### src/rtl/glyph_blitter.sv
// glyph_blitter: expands one 8x32 one-bit glyph from a registered-read glyph ROM
// into framebuffer pixel writes. Walks 256 pixels row-major and clips writes at the
// right and bottom framebuffer edges. Bit-0 pixels can be skipped (transparent mode).
module glyph_blitter #(
    parameter int unsigned H_RES   = 320,
    parameter int unsigned V_RES   = 240,
    parameter int unsigned XW      = 9,
    parameter int unsigned YW      = 8,
    parameter int unsigned FB_AW   = 17,
    parameter int unsigned COLOR_W = 16
) (
    input  logic               clock,
    input  logic               reset,
    input  logic               start,
    input  logic [3:0]         char_idx,
    input  logic [XW-1:0]      x0,
    input  logic [YW-1:0]      y0,
    input  logic [COLOR_W-1:0] fg,
    input  logic [COLOR_W-1:0] bg,
    input  logic               transparent,
    output logic               busy,
    output logic               done,
    output logic [11:0]        rom_address,
    input  logic               rom_q,
    output logic               fb_we,
    output logic [FB_AW-1:0]   fb_addr,
    output logic [COLOR_W-1:0] fb_data
);

    localparam logic [1:0] IDLE  = 2'd0;
    localparam logic [1:0] READ  = 2'd1;
    localparam logic [1:0] DRAIN = 2'd2;

    logic [1:0]         state;
    logic [7:0]         cnt;
    logic               drain_cnt;
    logic [3:0]         char_l;
    logic [XW-1:0]      x0_l;
    logic [YW-1:0]      y0_l;
    logic [COLOR_W-1:0] fg_l;
    logic [COLOR_W-1:0] bg_l;
    logic               transparent_l;
    logic [11:0]        rom_address_q;

    // Pixel index delayed one cycle so it lines up with rom_q.
    logic               pix_v;
    logic [7:0]         pix_cnt;

    logic               fb_we_q;
    logic [FB_AW-1:0]   fb_addr_q;
    logic [COLOR_W-1:0] fb_data_q;
    logic               done_q;

    logic [4:0]         row;
    logic [2:0]         col;
    logic [XW:0]        px;
    logic [YW:0]        py;
    logic [31:0]        addr_full;
    logic               clipped;
    logic               skip_bg;

    // Request acceptance, ROM address sequencing and pipeline drain.
    always_ff @(posedge clock or posedge reset) begin
        if (reset) begin
            state         <= IDLE;
            cnt           <= 8'd0;
            drain_cnt     <= 1'b0;
            char_l        <= 4'd0;
            x0_l          <= '0;
            y0_l          <= '0;
            fg_l          <= '0;
            bg_l          <= '0;
            transparent_l <= 1'b0;
            rom_address_q <= 12'd0;
        end else begin
            case (state)
                IDLE: begin
                    if (start) begin
                        char_l        <= char_idx;
                        x0_l          <= x0;
                        y0_l          <= y0;
                        fg_l          <= fg;
                        bg_l          <= bg;
                        transparent_l <= transparent;
                        cnt           <= 8'd0;
                        rom_address_q <= {char_idx, 8'd0};
                        state         <= READ;
                    end
                end
                READ: begin
                    if (cnt == 8'd255) begin
                        // Address holds on the last pixel while the pipeline empties.
                        drain_cnt <= 1'b0;
                        state     <= DRAIN;
                    end else begin
                        cnt           <= cnt + 8'd1;
                        rom_address_q <= {char_l, cnt + 8'd1};
                    end
                end
                DRAIN: begin
                    if (drain_cnt) begin
                        state <= IDLE;
                    end else begin
                        drain_cnt <= 1'b1;
                    end
                end
                default: state <= IDLE;
            endcase
        end
    end

    // Delay the pixel index by the ROM read latency.
    always_ff @(posedge clock or posedge reset) begin
        if (reset) begin
            pix_v   <= 1'b0;
            pix_cnt <= 8'd0;
        end else begin
            pix_v   <= (state == READ);
            pix_cnt <= cnt;
        end
    end

    // Screen position, clip test and linear address of the pixel whose bit is on rom_q.
    always_comb begin
        row       = pix_cnt[7:3];
        col       = pix_cnt[2:0];
        px        = (XW+1)'(x0_l) + (XW+1)'(col);
        py        = (YW+1)'(y0_l) + (YW+1)'(row);
        addr_full = 32'(py) * H_RES + 32'(px);
        clipped   = (32'(px) >= H_RES) || (32'(py) >= V_RES);
        skip_bg   = transparent_l && !rom_q;
    end

    // Framebuffer write port and completion pulse.
    always_ff @(posedge clock or posedge reset) begin
        if (reset) begin
            fb_we_q   <= 1'b0;
            fb_addr_q <= '0;
            fb_data_q <= '0;
            done_q    <= 1'b0;
        end else begin
            fb_we_q <= pix_v && !clipped && !skip_bg;
            done_q  <= pix_v && (pix_cnt == 8'd255);
            if (pix_v) begin
                fb_addr_q <= addr_full[FB_AW-1:0];
                fb_data_q <= rom_q ? fg_l : bg_l;
            end
        end
    end

    assign busy        = (state != IDLE);
    assign done        = done_q;
    assign rom_address = rom_address_q;
    assign fb_we       = fb_we_q;
    assign fb_addr     = fb_addr_q;
    assign fb_data     = fb_data_q;

endmodule

### config.mk
export PLATFORM = asap7
export DESIGN_NAME = glyph_blitter
export DESIGN_NICKNAME = d
export VERILOG_FILES = /design/src/rtl/glyph_blitter.sv
export SDC_FILE = /design/constraint.sdc
export NUM_CORES = 1
export LEC_CHECK = 0
export BUFFER_PORTS_ARGS = -buffer_cell BUFx2_ASAP7_75t_R
export CORE_MARGIN = 1.5
export CORE_UTILIZATION = 45
export CORNER = TC
export DETAILED_ROUTE_END_ITERATION = 8
export PLACE_DENSITY_LB_ADDON = 0.1
export SLEW_MARGIN = 20
export SYNTH_ARGS = -nofsm -noshare
export SYNTH_HDL_FRONTEND = slang
export SYNTH_SLANG_ARGS = --single-unit
### constraint.sdc
# times in ps, capacitances in fF
create_clock -name clock -period 585 [get_ports clock]
set_input_delay 117 -clock clock [delete_from_list [all_inputs] [get_ports clock]]
set_output_delay 117 -clock clock [all_outputs]
set_load 0.5 [all_outputs]
# Yosys cells after proc, flatten, opt, wreduce, memory -nomap -nowiden
# Cells that the tools add are included.
[totals] reg_bits=121 out_inout_bits=48 elab_cells=60
[op_classes] addsub=4 mul=1 n_lt_le_gt_ge=2 eq_ne=8 mux=13 n_reduce_logical=16
[ops] op="two-way mux 12 bit" n=2
[ops] op="case mux 12 bit (2 select lines)" n=1
[ops] op="adder 17 x 10 -> 17 bit" n=1
[ops] op="equality test 8 bit (second input constant)" n=2
[ops] op="two-way mux 16 bit" n=1
[ops] op="two-way mux 8 bit" n=2
[ops] op="case mux 8 bit (2 select lines)" n=1
[ops] op="multiplier 9 x 3 -> 11 bit (second input constant)" n=1
[ops] op="adder 9 x 3 -> 10 bit" n=1
[ops] op=">= comparator 10 x 9 -> 1 bit (second input constant)" n=1
[ops] op="adder 8 x 5 -> 9 bit" n=1
[ops] op=">= comparator 9 x 8 -> 1 bit (second input constant)" n=1
[ops] op="adder 8 x 1 -> 8 bit (second input constant)" n=1
[ops] op="inequality test 2 bit (second input constant)" n=4
[ops] op="two-way mux 2 bit" n=3
[ops] op="case mux 2 bit (3 select lines)" n=1
[ops] op="AND reduction 3 bit" n=2
[ops] op="nonzero test 2 bit" n=3
[ops] op="logical AND 1 bit" n=4
[ops] op="AND reduction 2 bit" n=2
[ops] op="zero test 1 bit" n=3
[ops] op="equality test 2 x 1 -> 1 bit (second input constant)" n=1
[ops] op="equality test 2 bit (second input constant)" n=1
[ops] op="zero test 2 bit" n=1
[ops] op="3 further kinds" n=3

# Logic depth before layout (Yosys ltp)
[logic_depth] ltp_word=6 ltp_mapped=17

# Least setup slack after synthesis
# OpenSTA, ideal clock, no wires.
[synth_path] path_type="register -> register" startpoint="register y0_l[1]" endpoint="register fb_addr_q[16] (netlist: fb_addr[16])" t_arrival_ps=560.1 setup_slack_ps=-3.1 stages_incl_launch_ff=16 n_path_buf=0 path_cell_list="DFFASRHQNx1 -> INVx1 -> FAx1 -> MAJx2 -> MAJx2 -> XNOR2x2 -> XOR2x2 -> FAx1 -> INVx1 -> AOI211x1 -> NOR3x1 -> OR3x2 -> AO221x1 -> FAx1 -> OR4x1 -> AOI22x1"
[synth_via] elab_chain_cells=3
[synth_lines] element="start: declaration" line_no="39" source="logic [YW-1:0] y0_l;"
[synth_lines] element="start signal: assignment" line_no="81" source="y0_l <= y0;"
[synth_lines] element="adder 8 x 5 -> 9 bit" line_no="128" source="py = (YW+1)'(y0_l) + (YW+1)'(row);"
[synth_lines] element="multiplier 9 x 3 -> 11 bit" line_no="129" source="addr_full = 32'(py) * H_RES + 32'(px);"
[synth_lines] element="adder 17 x 10 -> 17 bit" line_no="129"
[synth_lines] element="end signal: assignment" line_no="145" source="fb_addr_q <= addr_full[FB_AW-1:0];"
[synth_lines] element="end: declaration" line_no="50" source="logic [FB_AW-1:0] fb_addr_q;"
# No other way between the ends.
# A chain may end at the register's enable or synchronous reset.

# Worst setup path after layout
[layout_path] startpoint="register y0_l[0]" endpoint="register fb_addr_q[16] (netlist: fb_addr[16])"
# The elaborated chain is that of the path after synthesis.

==> results.md <==
- The run finished with clean final reports.
- In the final routing, the length of wire on M2 measures 730 µm.
- The worst pin sits at a relative slew slack of 17.4%.
- The filler cell count in the final layout is 1103.
- The reg-to-reg setup timing slack is 7 ps.
- The routed length on M4 is 142 µm.
- The critical path goes through OA221x2 > AO221x1 > XNOR2x2 > XNOR2x2 > OR3x1 > INVx1 > FAx1 > INVx1 > BUFx3 > FAx1 > OR3x1 > NOR2x1 > INVx1 > OR4x1 > AOI22x1.
- The placeable core region is ~200 µm².
- After layout, the minimum clock period comes to between 500 and 600 ps.
- The final period utilization is between 90% and 100%.
- For the final database, setup skew stands at 5.48 ps.
- For this run, the number of Yosys warnings is 1.
- The signed area change from the synthesized netlist to the final layout is 22.5%.
- Synthesis inferred 113 register bits.
- Dividing the detail-routed wire length by the instance count gives 1.86 µm.
- The hold path startpoint is y0[3].
- The required time of the critical path is between 600 and 700 ps.
- The worst setup slack after layout is 6.94 ps.
- The clock net in this run drives a total of 113 sinks.
- The count of final max-slew check failures was 0.
- The estimated wirelength of the detail-placed design is 1290 µm.
- After synthesis, the share of flip-flops with an asynchronous set or reset is 100%.
- The number of port buffers is 105.
- Among all cell types in the netlist, the one instantiated most often is DFFASRHQNx1.
- The dominant cell type by count on the critical path is INVx1.
- The leakage dissipation is 80.1 nW.
- The worst reg2reg path endpoint is fb_addr[16].
- The critical-path maximum fanout is 5.
- The die span in y is about 17 µm.
- The class of the worst hold path is in2reg.
- After clock tree synthesis, the repair step resized 0 gates.
- Setup violations remaining at the end of the flow were counted as 0.
- The clock root buffer is BUFx4.
- The sort of element at the start of the critical path is a flip-flop.
- In this run the remaining antenna-violating nets after routing total 0.
- The largest net degree at the start of global routing is 115.
- The horizontal die dimension is 17.2 µm.
- Summing the sequential cell areas from Yosys gives 47.1% of the chip area.
- Summed over all layers, the global routing overflow is 0.
- The slowest cell on the critical path is DFFASRHQNx1.
- The endpoint kind of the worst setup timing path is a flip-flop.
- The total power of the final layout is 666 µW.
- Data on the critical path arrives at its endpoint at 635 ps.
- The endpoint of the worst hold-timing path is y0_l[3].
- The setup slack after placement is -4.66 ps.
- The critical setup path kind is reg2reg.
- Ranked by total cell area, the synthesized netlist is headed by DFFASRHQNx1 47%, NAND2x1 8.2%, OA21x2 8.0%.
- The tightest hold path in the finished design has a slack of 56.5 ps.
- The clock tree from TritonCTS is built.
- For this block, the via count after detailed routing is 6119.
- The count of nets after finishing is 906.
- The gate family responsible for the most delay along the worst path is simple AND/OR/NAND/NOR gates.
- For the pin with the worst max-slew slack, the measured transition is 264 ps.
- The reg-to-reg startpoint is y0_l[0].
- Setup repair after global routing could not meet its margin everywhere.
- The routed wire length is ~1800 µm.
- The average cell area after synthesis is 0.148 µm².
- The longest clock path from root to sink contains 2 buffers.
- The highest metal layer with signal wires is M5.
- The number of buffers created by CTS is 17.
- In the detailed route, the total length drawn on M3 is 837 µm.
- The total power density per cell area is 5980 nW/µm².
- IR analysis of the VDD net gives a maximum drop of 1.98 mV.
- The number of global-route vias before repair came to between 5000 and 6000.
- The number of failing hold endpoints at the final stage is 0.
- In this run, the number of DRC markers left after iteration 0 of detailed routing was roughly 160.
- The first-pass GRT wire length is 2890 µm.
- The final RePlAce weighted congestion is 0.540.
- The die covers 296 µm².
- The cell area that synthesis handed to floorplanning was roughly 91 µm².
- The detailed-route vias per instance is 6.40.
- By count the netlist is led by 113 x DFFASRHQNx1, 86 x INVx1, 85 x NAND2x1.
- Once the floorplan was initialized, standard cells occupied 45.7% of the core.
- For this run, the slowest stage of the critical path takes about 77 ps.
- Derived from the worst setup path, the maximum achievable clock frequency is 1730 MHz.
- The cell count after synthesis is 612.
- Counting instances, the worst hold path has a depth of 2.
- The boundary pin count is approximately 110.
- For the worst flop-to-flop path, the logic depth is 15.
- The post-detailed-route DRC marker count is 0.
- The first-pass iteration count of the detailed router is 4.
- After clock tree synthesis, the clock-pin slew on the worst setup and hold paths is 14 ps.
- The fraction of post-synthesis cell area in the top cell type by area is 47.1%.
- The sum of negative setup slack is 0 ps.
- The share of final-layout standard cells stronger than drive strength 1 is 39.2%.
- The number of buffers and inverters on the critical path is 4.
- 0 antenna diodes ended up in the layout.
- The count of maximum capacitance violations is 0.
- The total global routing track utilization is between 7 and 8%.
- Summed over all instances, the cell type with the most area after synthesis is DFFASRHQNx1.
- The count of H-tree levels built during CTS is 4.
- The count of different cell masters after synthesis is 38.
- The site row count is 52.
- The clock insertion delay at the later pin of the skew report is approximately 83 ps.
- For this run, the leading register cell type out of synthesis is DFFASRHQNx1.
[worst reg2reg max path, stage by stage (launching register included)]
cell	delay [ps]
DFFASRHQNx1	77
OA221x2	53
AO221x1	34
XNOR2x2	35
XNOR2x2	40
OR3x1	30
INVx1	15
FAx1	29
INVx1	21
BUFx3	22
FAx1	51
OR3x1	45
NOR2x1	21
INVx1	15
OR4x1	47
AOI22x1	18
[power by group]
part	switching, mW	total [mW]	internal (mW)
combinational	0.0767	0.173	0.0962
clock	0.104	0.266	0.161
sequential	0.0113	0.228	0.216
[cells by family (layout without fill, tap and decap cells)]
family                     count (synthesis)  in the layout  synth area share, %
adders and majority gates                 15             15                 2.81
and+or+nand+nor                          163            163                 16.2
DFF                                      113            113                 47.1
other                                      1            113               0.0481
buffers and inverters                    120            248                 7.17
xor gates and xnor gates                  37             37                 6.59
AOI/OAI and AO/OA                        163            163                 20.0
[metrics by stage]
step                      utilization (%)  instance area, µm²  instances
final                                56.0                 111        956
after CTS                            55.9                 111        952
after floorplan                         -                95.8        724
after global placement               53.1                 106        918
after detailed placement             53.1                 106        918
after global routing                 56.0                 111        956
[routing by layer]
| layer | track usage (%) | vias to the layer above |
|---|---|---|
| M1 | - | 2317 |
| M2 | 17.4 | 3387 |
| M3 | 14.0 | 350 |
| M4 | 2.37 | 65 |
| M5 | 2.78 | 0 |
| M6 | 0 | 0 |
| M7 | 0 | - |
[area by class of cell]
class	instances	area (µm²)	area share [%]
timing repair buffer	131	10.0	9.02
sequential	113	42.8	38.5
tap	104	3.03	2.72
inverter	86	3.79	3.41
clock buffer	22	4.36	3.92
multi-input combinational	378	41.5	37.2
clock inverter	9	0.846	0.760
tie	113	4.94	4.44
[cells in the final DEF (no fill, tap or decap), types with 4 or more instances in the layout]
| master | instances |
|---|---|
| OR4x1 | 6 |
| BUFx2 | 105 |
| FAx1 | 8 |
| XNOR2x1 | 4 |
| INVx1 | 85 |
| OR3x1 | 13 |
| AO221x1 | 6 |
| NAND2x1 | 85 |
| MAJx2 | 7 |
| XOR2x2 | 13 |
| OR2x2 | 11 |
| AO21x1 | 44 |
| XNOR2x2 | 20 |
| BUFx10 | 20 |
| OA21x2 | 71 |
| AND3x1 | 10 |
| OA31x2 | 4 |
| OAI21x1 | 4 |
| OA211x2 | 21 |
| NOR2x1 | 13 |
| TIEHIx1 | 113 |
| BUFx3 | 24 |
| AND2x2 | 16 |
| DFFASRHQNx1 | 113 |
[registers in the layout (all words and copies together), names as in the netlist, 5 cells and up]
name / flops
fg_l: 16
pix_cnt: 8
y0_l: 8
x0_l: 9
fb_addr: 17
cnt: 7
fb_data: 16
rom_address: 5
bg_l: 16
[what timing repair did]
| action | in CTS | in global routing |
|---|---|---|
| endpoints found under the setup margin | 2 | 2 |
| hold buffers | 0 | 0 |
| pin swaps | 3 | 8 |
| setup buffers | 3 | 4 |
[how the worst max path moves through the flow]
stage          startpoint     endpoint  slack (ps)  cells after the start
3_3_place_gp      y0_l[0]  fb_addr[16]           9                     15
5_1_grt        pix_cnt[3]  fb_addr[16]         -10                     15
2_1_floorplan     y0_l[1]  fb_addr[16]          -2                     14
3_5_place_dp   pix_cnt[3]  fb_addr[16]          -5                     15
6_report          y0_l[0]  fb_addr[16]           7                     15
4_1_cts        pix_cnt[3]  fb_addr[16]           2                     15
Power figures use the tool's default switching activity.
